`config.mk`:
```
export PLATFORM = ihp-sg13g2
export DESIGN_NAME = udm_bus_arb
export DESIGN_NICKNAME = d
export VERILOG_FILES = /design/src/rtl/udm_arb_pkg.sv /design/src/rtl/udm_arb_owner_fifo.sv /design/src/rtl/udm_bus_arb.sv
export SDC_FILE = /design/constraint.sdc
export NUM_CORES = 1
export LEC_CHECK = 0
export BUFFER_PORTS_ARGS = -buffer_cell sg13g2_buf_2
export CORE_MARGIN = 22
export CORE_UTILIZATION = 35
export CTS_CLUSTER_SIZE = 7
export DETAILED_ROUTE_END_ITERATION = 6
export GPL_TIMING_DRIVEN = 1
export PLACE_DENSITY = 0.88
export SYNTH_ARGS = -nofsm -noshare
export SYNTH_HDL_FRONTEND = slang
export SYNTH_SLANG_ARGS = --single-unit
```
`constraint.sdc`:
```
create_clock -name clk_i -period 3.2 [get_ports clk_i]
set_input_delay 0.96 -clock clk_i [delete_from_list [all_inputs] [get_ports clk_i]]
set_output_delay 0.96 -clock clk_i [all_outputs]
set_load 0.02 [all_outputs]
```
`src/rtl/udm_arb_pkg.sv`:
```
// udm_arb_pkg: shared encodings for the udm two-master bus arbiter.
//   gnt_e      : registered grant state (NONE / M0 / M1), also used for the
//                last-granted pointer.
//   PRIO_FIXED : m0 always wins a tie.
//   PRIO_RR    : a tie goes to the master that was not granted last.
package udm_arb_pkg;

  typedef enum logic [1:0] {
    GNT_NONE = 2'b00,
    GNT_M0   = 2'b01,
    GNT_M1   = 2'b10
  } gnt_e;

  localparam int PRIO_FIXED = 0;
  localparam int PRIO_RR    = 1;

endpackage : udm_arb_pkg

```
`src/rtl/udm_arb_owner_fifo.sv`:
```
// udm_arb_owner_fifo: 1-bit wide owner FIFO recording which master issued
// each accepted read, so responses can be routed back in issue order.
//   clk_i, rst_i : clock, asynchronous active-high reset (clears contents)
//   push_i/din_i : append owner bit (0 = m0, 1 = m1)
//   pop_i        : drop the head entry
//   head_o       : owner of the oldest outstanding read
//   count_o      : number of entries, 0..DEPTH
//   full_o/empty_o
// The caller never pushes into a full FIFO without a simultaneous pop and
// never pops an empty one; the FIFO does not re-check this.
module udm_arb_owner_fifo #(
  parameter  int DEPTH = 4,
  localparam int CNT_W = $clog2(DEPTH + 1),
  localparam int PTR_W = (DEPTH > 1) ? $clog2(DEPTH) : 1
) (
  input  logic             clk_i,
  input  logic             rst_i,
  input  logic             push_i,
  input  logic             pop_i,
  input  logic             din_i,
  output logic             head_o,
  output logic [CNT_W-1:0] count_o,
  output logic             full_o,
  output logic             empty_o
);

  logic [DEPTH-1:0] mem_q;
  logic [PTR_W-1:0] wr_ptr_q;
  logic [PTR_W-1:0] rd_ptr_q;
  logic [CNT_W-1:0] count_q;

  // Pointers wrap modulo DEPTH, which need not be a power of two.
  function automatic logic [PTR_W-1:0] ptr_inc(input logic [PTR_W-1:0] p);
    return (p == PTR_W'(DEPTH - 1)) ? '0 : p + 1'b1;
  endfunction

  always_ff @(posedge clk_i or posedge rst_i) begin
    if (rst_i) begin
      mem_q    <= '0;
      wr_ptr_q <= '0;
      rd_ptr_q <= '0;
      count_q  <= '0;
    end else begin
      if (push_i) begin
        mem_q[wr_ptr_q] <= din_i;
        wr_ptr_q        <= ptr_inc(wr_ptr_q);
      end
      if (pop_i) begin
        rd_ptr_q <= ptr_inc(rd_ptr_q);
      end
      case ({push_i, pop_i})
        2'b10:   count_q <= count_q + 1'b1;
        2'b01:   count_q <= count_q - 1'b1;
        default: count_q <= count_q;
      endcase
    end
  end

  assign head_o  = mem_q[rd_ptr_q];
  assign count_o = count_q;
  assign full_o  = (count_q == CNT_W'(DEPTH));
  assign empty_o = (count_q == '0);

endmodule : udm_arb_owner_fifo

```
`src/rtl/udm_bus_arb.sv`:
```
// udm_bus_arb: shares one split-transaction slave bus between the udm debug
// master (m0) and the core data port (m1).
//   m0_*/m1_*   : master request side (req/we/addr/be/wdata in,
//                 ack/resp/rdata out)
//   s_*         : slave side (req/we/addr/be/wdata out, ack/resp/rdata in)
//   err_o       : sticky, set when a response arrives with no read pending
// A grant is held from the IDLE decision until the slave acks the address
// phase. Accepted reads record their owner so the later response is routed
// back to the issuing master.
module udm_bus_arb
  import udm_arb_pkg::*;
#(
  parameter int PRIO_MODE = PRIO_FIXED,
  parameter int RD_DEPTH  = 4
) (
  input  logic        clk_i,
  input  logic        rst_i,
  input  logic        m0_req_i,
  input  logic        m0_we_i,
  input  logic [31:0] m0_addr_bi,
  input  logic [3:0]  m0_be_bi,
  input  logic [31:0] m0_wdata_bi,
  output logic        m0_ack_o,
  output logic        m0_resp_o,
  output logic [31:0] m0_rdata_bo,
  input  logic        m1_req_i,
  input  logic        m1_we_i,
  input  logic [31:0] m1_addr_bi,
  input  logic [3:0]  m1_be_bi,
  input  logic [31:0] m1_wdata_bi,
  output logic        m1_ack_o,
  output logic        m1_resp_o,
  output logic [31:0] m1_rdata_bo,
  output logic        s_req_o,
  output logic        s_we_o,
  output logic [31:0] s_addr_bo,
  output logic [3:0]  s_be_bo,
  output logic [31:0] s_wdata_bo,
  input  logic        s_ack_i,
  input  logic        s_resp_i,
  input  logic [31:0] s_rdata_bi,
  output logic        err_o
);

  localparam int CNT_W = $clog2(RD_DEPTH + 1);

  gnt_e             gnt_q, gnt_d;
  gnt_e             lp_q, lp_d;
  logic             err_q, err_d;
  gnt_e             pick;
  logic             rd_slot_free;
  logic             m0_elig, m1_elig;
  logic             fifo_push, fifo_pop, fifo_head, fifo_full, fifo_empty;
  logic [CNT_W-1:0] fifo_count;

  // The pre-pop count decides eligibility: a response in the same cycle
  // does not free a slot for this decision. Writes are never blocked.
  assign rd_slot_free = (fifo_count != CNT_W'(RD_DEPTH));
  assign m0_elig      = m0_req_i && (m0_we_i || rd_slot_free);
  assign m1_elig      = m1_req_i && (m1_we_i || rd_slot_free);

  always_comb begin
    pick = GNT_NONE;
    if (m0_elig && m1_elig) begin
      // In round-robin the master that did not win last time goes first.
      if (PRIO_MODE == PRIO_RR && lp_q == GNT_M0) pick = GNT_M1;
      else                                        pick = GNT_M0;
    end else if (m0_elig) begin
      pick = GNT_M0;
    end else if (m1_elig) begin
      pick = GNT_M1;
    end
  end

  always_comb begin
    gnt_d = gnt_q;
    lp_d  = lp_q;
    if (gnt_q == GNT_NONE) begin
      gnt_d = pick;
      if (pick != GNT_NONE) lp_d = pick;
    end else if (s_ack_i) begin
      // Always return to IDLE for one cycle after an address phase.
      gnt_d = GNT_NONE;
    end
  end

  assign err_d = err_q | (s_resp_i & fifo_empty);

  always_ff @(posedge clk_i or posedge rst_i) begin
    if (rst_i) begin
      gnt_q <= GNT_NONE;
      lp_q  <= GNT_M1;
      err_q <= 1'b0;
    end else begin
      gnt_q <= gnt_d;
      lp_q  <= lp_d;
      err_q <= err_d;
    end
  end

  // Address-phase mux: everything is zero while no master holds the grant.
  always_comb begin
    s_req_o    = 1'b0;
    s_we_o     = 1'b0;
    s_addr_bo  = '0;
    s_be_bo    = '0;
    s_wdata_bo = '0;
    m0_ack_o   = 1'b0;
    m1_ack_o   = 1'b0;
    case (gnt_q)
      GNT_M0: begin
        s_req_o    = m0_req_i;
        s_we_o     = m0_we_i;
        s_addr_bo  = m0_addr_bi;
        s_be_bo    = m0_be_bi;
        s_wdata_bo = m0_wdata_bi;
        m0_ack_o   = s_ack_i;
      end
      GNT_M1: begin
        s_req_o    = m1_req_i;
        s_we_o     = m1_we_i;
        s_addr_bo  = m1_addr_bi;
        s_be_bo    = m1_be_bi;
        s_wdata_bo = m1_wdata_bi;
        m1_ack_o   = s_ack_i;
      end
      default: ;
    endcase
  end

  assign fifo_pop  = s_resp_i & ~fifo_empty;
  assign fifo_push = s_req_o & s_ack_i & ~s_we_o & (~fifo_full | fifo_pop);

  udm_arb_owner_fifo #(
    .DEPTH (RD_DEPTH)
  ) u_owner_fifo (
    .clk_i   (clk_i),
    .rst_i   (rst_i),
    .push_i  (fifo_push),
    .pop_i   (fifo_pop),
    .din_i   (gnt_q == GNT_M1),
    .head_o  (fifo_head),
    .count_o (fifo_count),
    .full_o  (fifo_full),
    .empty_o (fifo_empty)
  );

  // Response routing: only the head owner sees resp and data.
  assign m0_resp_o   = fifo_pop & ~fifo_head;
  assign m1_resp_o   = fifo_pop & fifo_head;
  assign m0_rdata_bo = {32{m0_resp_o}} & s_rdata_bi;
  assign m1_rdata_bo = {32{m1_resp_o}} & s_rdata_bi;

  assign err_o = err_q;

endmodule : udm_bus_arb
```
Word level (Yosys, flattened, before mapping)
Index checks and enable logic that the tools add are counted.
Storage, ports and cells
  input bits: 176
  register bits after elaboration: 14
Operators by class
  bitwise logic cells: 15
  magnitude comparators: 3
  reductions and logical operators: 10
  $add $sub $neg: 4
  equal/unequal tests: 8
  mux-type cells: 20
Operator list (number)
  32-bit one-hot mux with 2 select lines: 2
  32-bit AND: 2
  2-bit two-way mux: 7
  2-bit == test, second input constant: 4
  4-bit one-hot mux with 2 select lines: 1
  1-bit AND: 7
  2-bit by 3-bit < comparator with 1-bit output, second input constant: 2
  3-bit one-hot mux with 2 select lines: 1
  2-bit by 1-bit adder with 2-bit output, second input constant: 2
  4-bit bitwise mux: 1
  2-bit by 1-bit == test with 1-bit output, second input constant: 2
  1-bit logical AND: 4
  1-bit two-way mux: 4
  1-bit inverter: 4
  1-bit one-hot mux with 2 select lines: 2
  2-bit nonzero test: 2
  3-bit by 1-bit adder with 3-bit output, second input constant: 1
  3-bit == test, second input constant: 1
  3-bit zero test: 1
  3-bit inequality test, second input constant: 1
  3-bit by 1-bit subtractor with 3-bit output, second input constant: 1
  1-bit binary-select mux with 2-bit select: 1
  1-bit demux with 2-bit select: 1
  2-bit by 1-bit greater-or-equal comparator with 1-bit output, second input constant: 1
  3 further kinds: 5

Depth between registers and ports, before layout
Gate-level depths: netlist of the first run.
  word-level depth: 7
  mapped depth: 6

Hierarchy
From an unflattened synthesis of the first run, not the netlist that was laid out.
Second synthesis, totals
  cells, all modules: 297
  area, all modules: 3582.6 µm²
Modules (own cells, without submodules)
  udm_bus_arb: area an instance 2633.7 µm², instances 1, cells each 255
  udm_arb_owner_fifo: area an instance 948.9 µm², instances 1, cells each 42

Worst setup path after synthesis of the first run
OpenSTA, ideal clock, no wires.
  path kind: input-to-output
  start point: input port s_resp_i
  end point: output port m0_rdata_bo[24]
  arrival time: 1.606 ns
  data required time: 2.240 ns
  setup slack: 0.634 ns
  cell stages on the path: 5
  cells stage by stage: nor2b_1 buf_1 buf_1 nand2_1 nor2_1
Between the ends
  longest elaborated chain between the ends: 3
Ends and longest elaborated chain
  start: declaration: RTL line udm_bus_arb.sv:40  | input logic s_resp_i,
  1-bit AND: RTL line udm_bus_arb.sv:131  | assign fifo_pop = s_resp_i & ~fifo_empty;
  1-bit AND: RTL line udm_bus_arb.sv:149  | assign m0_resp_o = fifo_pop & ~fifo_head;
  32-bit AND: RTL line udm_bus_arb.sv:151  | assign m0_rdata_bo = {32{m0_resp_o}} & s_rdata_bi;
  end: declaration: RTL line udm_bus_arb.sv:25  | output logic [31:0] m0_rdata_bo,
No other way between the ends.

Final worst setup path of the first run
  start point: input port s_resp_i
  end point: output port m0_rdata_bo[30]
The elaborated chain is that of the path after synthesis.

==> summary by stage, run 1 <==
Pwr
The analysis attributes to net switching a power of 751.7 µW. The internal power consumption is 776.7 µW. Summing internal, switching and leakage power gives 1.529 mW. The switching share of total power is 49.18%. The clock network is responsible for 4.4% of the overall power. Dividing total power by cell area gives a power density of 239.5 nW/µm². The analysis attributes to cell leakage a power of 233.8 nW. The sequential cell fraction of total power is 23.4%. IR analysis of the VDD net gives a maximum drop of 3.082 mV. Combinational logic is responsible for 72.2% of the overall power.

Setup path
The logic depth of the worst register-to-register path is 5. STA puts the critical path data arrival time at 1.85 ns. Traced cell by cell, the critical path runs through buf_2, nor2b_1, buf_1, nand2_1, nor2_1, buf_2. The worst setup path is captured at an output port. Grouping stages by cell kind, the critical path spends the most delay in simple AND/OR/NAND/NOR gates. The most numerous cell on the critical path is buf_2.

The worst register-to-register path ends at u_owner_fifo.count_o[1]$_DFFE_PP0P_. In this run the critical register-to-register path is launched from gnt_q[0]$_DFFE_PP0P_. The worst register-to-register path has a setup slack of 2.02 ns.

The top fanout value on the critical path is 8. The kind of start point of the critical path is an input pin. Among all stages on the critical path, the largest delay is contributed by nor2b_1. For the worst setup path, the data required time is 2.24 ns. The critical path in this run is classified as input pin to output port. The critical path runs through a total of 6 cells. The critical path's largest stage delay is 0.26 ns.

Together, buffers and inverters on the worst path number 3.

STA
The relative slew slack is 89.21%. The shortest period the worst path allows is 2.807 ns. The final worst hold slack is 0.2929 ns. Timing would allow up to 0.3562 GHz. The max-fanout violation count is 0. The hold violation count in the final report is 0. The transition time at the pin with the least slew margin is 0.2705 ns. For the final database, setup skew stands at 0.001185 ns.

The final critical-path share of the clock period is 87.72%. The number of setup violations in the final report is 0. For the final routed database, the setup TNS stands at 0 ns. The number of pins exceeding their max-slew limit in the final report is 0.

Setup repair after global routing left no endpoint under its margin.

Clocking
The clock tree root buffer cell is buf_4. After clock tree synthesis, the clock-pin slew on the worst setup and hold paths is 0.05 ns. In this run, post-CTS repair resized a total of 0 instances. Clock latency on the worst-skew pair, taken at its later pin, is 0.17 ns.

The number of buffers added for setup after CTS is 0. The maximum buffer depth of the clock tree is 2. In this run, CTS created clock tree buffers numbering 3. The clock net sink count is 14.

The level count of the clock H-tree is 1. The number of buffers inserted by hold repair at cts is 0. The TritonCTS clock tree is done.

Yosys
Among all flip-flop cells after synthesis, the most frequent one is dfrbpq_1. The commonest cells after synthesis are 72 x inv_1, 70 x a22oi_1, 69 x nor2_1, 37 x nand2_1, 26 x buf_1. The area share of the largest cell type after synthesis is 22.33%.

The synthesized instance count is 340. The most common cell in the synthesized netlist is inv_1. The share of the Yosys chip area taken by registers is 20.16%. The average cell area after synthesis is 10.01 µm². The cell area that synthesis handed to floorplanning was 3404 µm². The biggest area contributor in the post-synthesis netlist is a22oi_1. Sorting the synthesized cells by area gives the leading types as a22oi_1 22%, dfrbpq_1 20%, nor2_1 15%, inv_1 12%, nand2_1 7.9%.

In this run, distinct cell masters in the synthesized netlist total 25. The count of warnings emitted by yosys is 1. The total nets after synthesis is 516. The synthesized design contains 14 register bits.

Min path
For hold timing, the worst endpoint is err_o$_DFF_PP0_. The startpoint of the worst hold path is err_o$_DFF_PP0_. In this run the worst hold path is classified as flip-flop to flip-flop. The cell depth of the worst hold path is 1.

Final layout
The layout net count is 847. The number of antenna repair diodes is 0. The fraction of final layout cells sized beyond drive strength 1 is 47.98%. The layout overhead on the synthesized area is 87.47%. For this run, the share of the core covered by cells in the final layout is 68.62%. The multi-input combinational cells in the finished layout cover a total of 2128 µm². Summing all non-filler instances in the final layout gives an area of 6381 µm².

Summing all flip-flop and latch instances after layout gives 685.8 µm². The count of filler cells inserted in the layout is 485.

GRT
The first global-routing pass estimated 27900 µm of wire. Entering global routing, the biggest net connects 9 pins. The initial antenna violation count was 0. The total routing resource utilization after global routing is 13.21%. The number of global-route vias before repair is 3359. Summed over all layers, the global routing overflow is 0.

Floorplan
The number of I/O pins is 315. The starting density of the core is 36.60%. The die is 142.6 µm tall. The area of the core is 9299 µm². The initialized floorplan defines 25 standard-cell rows.

The tap cell count is 0. The width of the die is 142.6 µm. The die area is 20340 µm².

Detailed routing
Before antenna repair, the detailed router went through 4 iterations. The DRC marker count from the first detailed-route iteration is 305. After detailed routing, the average wire length per cell comes to 30.68 µm. After detailed routing, the number of remaining DRC violations is 0. The total wire length after detailed routing is 20530 µm. The number of nets with antenna violations after detailed routing is 0.

The total number of vias is 3503. The post-detailed-route via-to-cell ratio is 5.236.

Placement
During placement, the flow inserted port buffers numbering 314. Once placement finished, the instance area stood at 6338 µm². The global placer's final weighted congestion is 0.7850.

Detailed placement ended at an HPWL of 18920 µm.

Outcome
The run finished with clean final reports.

Run
The reported max-cap violation count is 0.
-- metal layers --
metal,vias to the layer above,global-route usage (%),routed length [µm]
Metal5,-,0,0
Metal3,160,25.00,11260
Metal4,0,0.5408,789
Metal2,1575,27.51,8477
Metal1,1768,-,-
-- stage by stage --
stage	worst slack, ns	std cells
3_5_place_dp	0.4022	666
6_report	0.3930	669
4_1_cts	0.3958	669
2_1_floorplan	0.6343	340
3_3_place_gp	0.4453	666
5_1_grt	0.2851	669
-- state kept, by name (all words and copies together), names as in the netlist --
register / cells
u_owner_fifo.rd_ptr_q: 2
gnt_q: 2
u_owner_fifo.count_o: 3
u_owner_fifo.mem_q: 4
u_owner_fifo.wr_ptr_q: 2
err_o: 1
-- cells by family after synthesis --
group / Yosys count / share of synthesized area [%]
compound gates: 82 / 25.85
xor+xnor: 6 / 2.561
buf+inv: 99 / 17.34
flops: 14 / 20.16
mux: 7 / 3.841
simple gates: 132 / 30.25
-- worst max path at each step --
stage                  start               to  slack (ns)
finish              s_resp_i  m0_rdata_bo[30]        0.39
global route        s_resp_i  m0_rdata_bo[30]        0.29
CTS                 s_resp_i  m0_rdata_bo[30]        0.40
detailed placement  s_resp_i  m0_rdata_bo[30]        0.40
global placement    s_resp_i  m0_rdata_bo[21]        0.45
floorplan           s_resp_i  m0_rdata_bo[24]        0.63
-- power by group through the flow --
stage                     Sequential (mW)  Combinational, mW  Clock [mW]
after global placement              0.359               1.07           0
after CTS                           0.358               1.10      0.0704
final                               0.358               1.10      0.0677
after global routing                0.365               1.19      0.0766
after detailed placement            0.361               1.10           0
after floorplan                     0.349              0.629           0
-- cell usage in the layout, fill, tap and decap left out, drive strengths merged, types with 2 or more instances in the layout --
| cell | count |
|---|---|
| a21o | 3 |
| a21oi | 2 |
| a22oi | 70 |
| and2 | 5 |
| buf | 356 |
| dfrbpq | 14 |
| inv | 72 |
| mux2 | 7 |
| nand2 | 37 |
| nand2b | 2 |
| nand3b | 2 |
| nor2 | 70 |
| nor2b | 10 |
| nor3 | 2 |
| o21ai | 7 |
| xnor2 | 4 |
| xor2 | 2 |
-- cell type report --
class,instances,area share [%]
Timing Repair Buffer,353,49.08
Multi-Input combinational cell,227,33.35
Inverter,72,6.142
Sequential cell,14,10.75
Clock buffer,3,0.6824
Power figures use the tool's default switching activity.
==> run 2: changes to the inputs <==
- CELL_PAD_IN_SITES_DETAIL_PLACEMENT: not set -> 0
- CELL_PAD_IN_SITES_GLOBAL_PLACEMENT: not set -> 1
- CORE_UTILIZATION: 35 -> 21
- PLACE_DENSITY: 0.88 -> 0.89
==> run 2 against run 1 <==
Core utilization fell by 28 points. Die area up 44%. Register-to-register slack got worse by 0.03 ns. Global-route usage shrank 5.4 points. Sequential cell count stayed put. Combinational power hardly changed. Sequential power barely moved. Hold slack worse by 0.0081 ns. Clock power barely moved. Power shrank 0.49%. Largest cell class unchanged.
==> summary by stage, run 2 (same netlist as run 1, synthesis figures left out) <==
Outcome
The run finished with clean final reports.

Setup path
The arrival time reported for the critical path endpoint is 1.93 ns. The worst register-to-register path begins at gnt_q[0]$_DFFE_PP0P_. The master of the slowest instance on the critical path is nor2b_1. The top fanout value on the critical path is 8. In this design, the critical path's most frequently occurring cell is buf_2.

The required time reported for the critical path endpoint is 2.24 ns. The worst setup path is captured at an output port. The destination of the worst register-to-register timing path is u_owner_fifo.count_o[1]$_DFFE_PP0P_.

The startpoint-to-endpoint class of the critical path is input pin to output port. The number of cells on the worst reg-to-reg path is 5. The slack of the worst reg-to-reg path is 1.99 ns. The critical path's largest stage delay is 0.25 ns. Walking the worst path, the cells encountered are buf_2, nor2b_1, buf_8, buf_1, nand2_1, nor2_1, buf_2.

The kind of start point of the critical path is an input pin.

Final layout
The register bank with the most flops is u_owner_fifo.mem_q. In the layout the commonest cells are 314 x buf_2, 72 x inv_1, 70 x a22oi_1. The library cell used most frequently in the layout, excluding fill and tap cells, is buf_2. The multi-input combinational cell area is 2128 µm². After filler insertion, the fill cell instance count of the layout stands at 1073.

The fraction of final layout cells sized beyond drive strength 1 is 48.13%. After the last flow step, the layout net total stands at 847. The number of flip-flops in the largest register is 4. Registers take 685.8 µm². Relative to the synthesized area, the layout overhead comes to 87.95%.

The core utilization of the finished layout is 40.32%. 0 antenna diodes ended up in the layout.

STA
Measured against its own limit, the worst slew margin works out to 87.27%. The max-fanout violation count is 0. Setup violations remaining at the end of the flow were counted as 0. The clock tree skew after final layout is 0.0007348 ns. The hold violation count in the final report is 0.

At the pin with the least slew margin, the transition time is 0.3192 ns. Setup repair after global routing left no endpoint under its margin. Static timing analysis puts the maximum clock frequency at 0.3455 GHz.

The final critical-path share of the clock period is 90.45%. The number of pins exceeding their max-slew limit in the final report is 0. Adding up every negative setup slack in the final design gives 0 ns. The routed design could run at a clock period as short as 2.894 ns.

Min path
The min-delay analysis places its worst path in the category flip-flop to flip-flop. The startpoint of the worst hold path is err_o$_DFF_PP0_. The path with the worst hold slack has its endpoint at err_o$_DFF_PP0_. Counting instances, the worst hold path has a depth of 1.

Clocking
The number of buffers added for setup after CTS is 0. In this run the number of H-tree levels came out at 1. The TritonCTS clock tree is done.

After clock tree synthesis, the flow added hold-fix buffers numbering 0. The worst-skew pair later-pin latency is 0.17 ns. The number of gates resized after cts is 0.

The number of clock buffers inserted by TritonCTS is 3. Clock tree synthesis selected as its root buffer the cell buf_4. The maximum buffer depth of the clock tree is 2. The clock transition at the register clock pins on the worst setup and hold paths after CTS is 0.05 ns.

CTS saw 14 sinks.

Run
The reported max-cap violation count is 0.

GRT
The first global-routing pass estimated 24860 µm of wire. The number of global-route vias before repair is 3312. The maximum number of pins on one net before global-route repair is 9. The total global routing overflow is 0.

The initial antenna violation count is 0. Global routing used 7.795% of the available tracks.

Detailed routing
Once detail routing completed, the nets flagged for antenna violations numbered 0. The post-detailed-route via-to-cell ratio is 4.967. After the first detailed-routing iteration, the DRC count stood at 120. The average wire per cell in the routed design is 27.35 µm. The first-pass iteration count of the detailed router is 4. The routed design uses 9591 µm of Metal3 wire. After detailed routing, the number of remaining DRC violations is 0. The total number of vias is 3323. The routed length on Metal2 is 8512 µm. The routed length on Metal4 is 192 µm. Summed over all layers, the routed wires come to 18300 µm.

Floorplan
The vertical die dimension is 171.3 µm. After floorplanning, the core was divided into 33 placement rows. The die area is 29350 µm². The tap cell count is 0. The floorplan step defined a core boundary enclosing 15870 µm². Once the floorplan was initialized, standard cells occupied 21.45% of the core. For this design the top-level I/O count stands at 315. The width of the die is 171.3 µm.

Placement
The count of port buffers added during placement is 314. The congestion estimate from routability-driven global placement came to 0.6657. After legalization and detailed placement, the total HPWL measured 16740 µm.

Pwr
For this design the ratio of total power to cell area is 237.8 nW/µm². VDD sags by at most 2.592 mV. For this design the static power due to leakage is 628.8 nW.
[run 2: final cells by class]
| cell class | count | area share, % |
|---|---|---|
| multi-input combinational | 227 | 33.27 |
| inverter | 72 | 6.126 |
| timing repair buffer | 353 | 49.21 |
| sequential | 14 | 10.72 |
| clock buffer | 3 | 0.6807 |
[run 2: per-layer routing]
metal	global-route usage (%)	share of wire, %	vias up
Metal1	-	-	1770
Metal4	0	1.0	0
Metal3	14.34	52	48
Metal5	0	0	-
Metal2	17.09	47	1505
[run 2: power by group]
group / switching (mW) / total, mW / internal, mW
Sequential: 0.0396 / 0.356 / 0.316
Combinational: 0.666 / 1.10 / 0.431
Clock: 0.0327 / 0.0677 / 0.0345
[run 2: how the worst max path moves through the flow]
stage	from	endpoint	slack [ns]	depth (start not counted)
5_1_grt	s_resp_i	m1_rdata_bo[26]	0.22	7
3_5_place_dp	s_resp_i	m1_rdata_bo[24]	0.33	7
2_1_floorplan	s_resp_i	m0_rdata_bo[24]	0.63	5
4_1_cts	s_resp_i	m1_rdata_bo[24]	0.32	7
3_3_place_gp	s_resp_i	m0_rdata_bo[4]	0.41	7
6_report	s_resp_i	m1_rdata_bo[24]	0.31	7
[run 2: metrics by stage]
| stage | instance area (µm²) | worst slack [ns] | hold WS, ns | power [mW] | std cells |
|---|---|---|---|---|---|
| after floorplan | 3404 | 0.6343 | 0.2871 | 0.9781 | 340 |
| after global placement | 6354 | 0.4057 | 0.2771 | 1.441 | 666 |
| after detailed placement | 6354 | 0.3273 | 0.2771 | 1.452 | 666 |
| after CTS | 6398 | 0.3214 | 0.2903 | 1.522 | 669 |
| after global routing | 6398 | 0.2202 | 0.2969 | 1.615 | 669 |
| final | 6398 | 0.3056 | 0.2848 | 1.521 | 669 |
[run 2: worst max-delay path: cells and delay by family]
family	cells	cell delay [ns]
buf+inv	4	0.52
simple gates	3	0.46
==> run 3: changes to the inputs <==
- RECOVER_POWER: not set -> 100
==> run 3 against run 2 <==
Sequential share of layout area rose by 0.48 points. Non-clock buffer count did not move. Die area did not move. Register-to-register slack got worse by 0.12 ns. Clock skew fell by 0.00051 ns. Setup slack got worse by 0.069 ns. Power fell by 5.5%. Global-route usage did not move. Sequential power barely moved. Sequential cell count did not move. Combinational power fell by 8%. Critical path depth did not move.
==> summary by stage, run 3 (same netlist as run 1, synthesis figures left out) <==
Final layout
The register with the most flip-flops in the final layout is u_owner_fifo.mem_q. The number of flip-flops in the largest register is 4. Excluding fillers, the count of instances in the completed layout stands at 669. Once layout is complete, the utilization of the core stands at 38.58%. The post-route netlist has 26.91% of its cells at a drive strength greater than 1. The layout overhead on the synthesized area is 79.85%. The most common cell after layout, fill and taps aside is buf_1. The repair_antennas step left the layout with diodes totalling 0. The layout net count is 847.

Leaving out fill and tap cells, the most frequent cells in the layout are 178 x buf_1, 175 x buf_2, 72 x inv_1. The area of all placed cells without fillers is 6122 µm².

Pwr
The combinational power share is 70.5%. The sequential cell fraction of total power is 24.7%. The static leakage is 621.7 nW. The largest voltage drop on the vdd net is 2.762 mV. Net switching is 50.87% of the power. Dividing total power by cell area gives a power density of 234.8 nW/µm². The design draws 1.437 mW. The relative contribution of the clock network to total power is 4.8%.

The net switching power is 731.3 µW. The internal power consumption is 705.5 µW.

Detailed routing
The DRC marker count from the first detailed-route iteration is 115. The number of nets with antenna violations after detailed routing is 0. The routed layout has 3332 vias. The first TritonRoute pass finished after 4 iterations.

Dividing the detail-routed wire length by the instance count gives 27.25 µm. The post-detailed-route via-to-cell ratio is 4.981. For this block, the routed nets add up to 18230 µm of wire.

For this run, design rule violations remaining after detail routing come to 0.

Setup path
The required time reported for the critical path endpoint is 2.24 ns. The type of element capturing the critical path is an output port. The buffers plus inverters on the worst setup path is 4. Grouping stages by cell kind, the critical path spends the most delay in buffers and inverters.

The top fanout value on the critical path is 8. The master of the slowest instance on the critical path is nor2b_1. Traced cell by cell, the critical path runs through buf_1, nor2b_1, buf_1, buf_1, nand2_1, nor2_1, buf_1.

STA puts the critical path data arrival time at 2.00 ns. The largest single stage delay on the critical path is 0.23 ns. The kind of start point of the critical path is an input pin. The critical path is of the input pin to output port type. The most numerous cell on the critical path is buf_1.

STA
The number of pins exceeding their max-slew limit in the final report came to 0. The max-fanout violation count is 0. Timing would allow up to 0.3375 GHz. Between clock sinks in the finished design, the worst skew comes to 0.0002220 ns. The worst path meets setup with 0.2370 ns of slack. The shortest period the worst path allows is 2.963 ns. The worst pin sits at a relative slew slack of 87.38%. Setup repair after global routing left no endpoint under its margin. Summed over all failing endpoints, the final setup total negative slack is 0 ns.

The final critical-path share of the clock period is 92.60%. The transition time at the pin with the least slew margin is 0.3165 ns. The hold violation count in the final report is 0. Setup violations remaining at the end of the flow were counted as 0.

Final hold analysis gives a worst-case slack of 0.2841 ns.

Placement
Once placement completed, the tool counted placed cells totaling 666. The global placer's final weighted congestion is 0.6657. The worst slack at placement is 0.3273 ns. The post-place instance area is 6354 µm². Detailed placement ended at an HPWL of 16740 µm. During placement, the flow inserted port buffers numbering 314.

Floorplan
Once the floorplan was initialized, standard cells occupied 21.45% of the core. The area of the core is 15870 µm². The tap cell count is 0. The width of the die is 171.3 µm. The floorplan has 33 rows. The floorplan step defined a die boundary enclosing 29350 µm². The vertical die dimension is 171.3 µm. The number of I/O pins is 315.

GRT
The global-route track usage on Metal4 is 0%. The initial antenna violation count is 0. The number of global-route vias before repair is 3312. Global routing consumed, on the Metal3 layer, 14.34% of the routing resources.

The first-pass GRT wire length is 24860 µm. Entering global routing, the biggest net connects 9 pins. For this run, global-route usage on Metal2 was measured as 17.09%. The total routing resource utilization after global routing is 7.795%. The total global routing overflow is 0. Metal2 is the most crowded layer.

Min path
The path class of the tightest hold or removal check is flip-flop to flip-flop.

Clocking
The level count of the clock H-tree is 1. The maximum buffer depth of the clock tree is 2. The number of buffers added for setup after CTS is 0. The number of gates resized after cts is 0.

The TritonCTS clock tree is done. After clock tree synthesis, the clock-pin slew on the worst setup and hold paths is 0.05 ns. The number of buffers inserted by hold repair at cts is 0. The number of clock buffers inserted by TritonCTS is 3. The clock tree root buffer cell is buf_4. At the later pin of the worst-skew pair, clock insertion delay measures 0.17 ns.

The clock net sink count is 14.

Outcome
The flow ran to the end, and the final reports show no timing, DRC or antenna violations.

Run
The reported max-cap violation count is 0.
==> run 3: area by class of cell <==
class	count	area [µm²]
flip-flops and latches	14	685.8
multi-input cells	227	2121
clock buffers	3	43.55
repair buffers	353	2879
fillers	1161	9745
inverters	72	391.9
==> run 3: final timing paths <==
check | end | cells past startpoint | slack, ns | startpoint
max | m1_rdata_bo[24] | 7 | 0.24 | s_resp_i
min | err_o$_DFF_PP0_ | 1 | 0.28 | err_o$_DFF_PP0_
max reg2reg | u_owner_fifo.count_o[1]$_DFFE_PP0P_ | 5 | 1.87 | gnt_q[0]$_DFFE_PP0P_
min reg2reg | err_o$_DFF_PP0_ | 1 | 0.28 | err_o$_DFF_PP0_
max in group asynchronous | u_owner_fifo.rd_ptr_q[0]$_DFFE_PP0P_ | 3 | 1.79 | rst_i
min in group asynchronous | gnt_q[0]$_DFFE_PP0P_ | 2 | 1.12 | rst_i
==> run 3: routing by layer <==
layer / wire [µm] / part of all wire (%) / up-vias
Metal1: - / - / 1767
Metal2: 8219 / 45 / 1511
Metal3: 9616 / 53 / 54
Metal4: 392 / 2.2 / 0
Metal5: 0 / 0 / -
==> run 3: power by group through the flow <==
stage | Clock (mW) | Combinational [mW] | Sequential [mW]
6_report | 0.0689 | 1.01 | 0.355
5_1_grt | 0.0752 | 1.10 | 0.362
2_1_floorplan | 0 | 0.629 | 0.349
3_3_place_gp | 0 | 1.08 | 0.357
3_5_place_dp | 0 | 1.09 | 0.359
4_1_cts | 0.0697 | 1.10 | 0.356
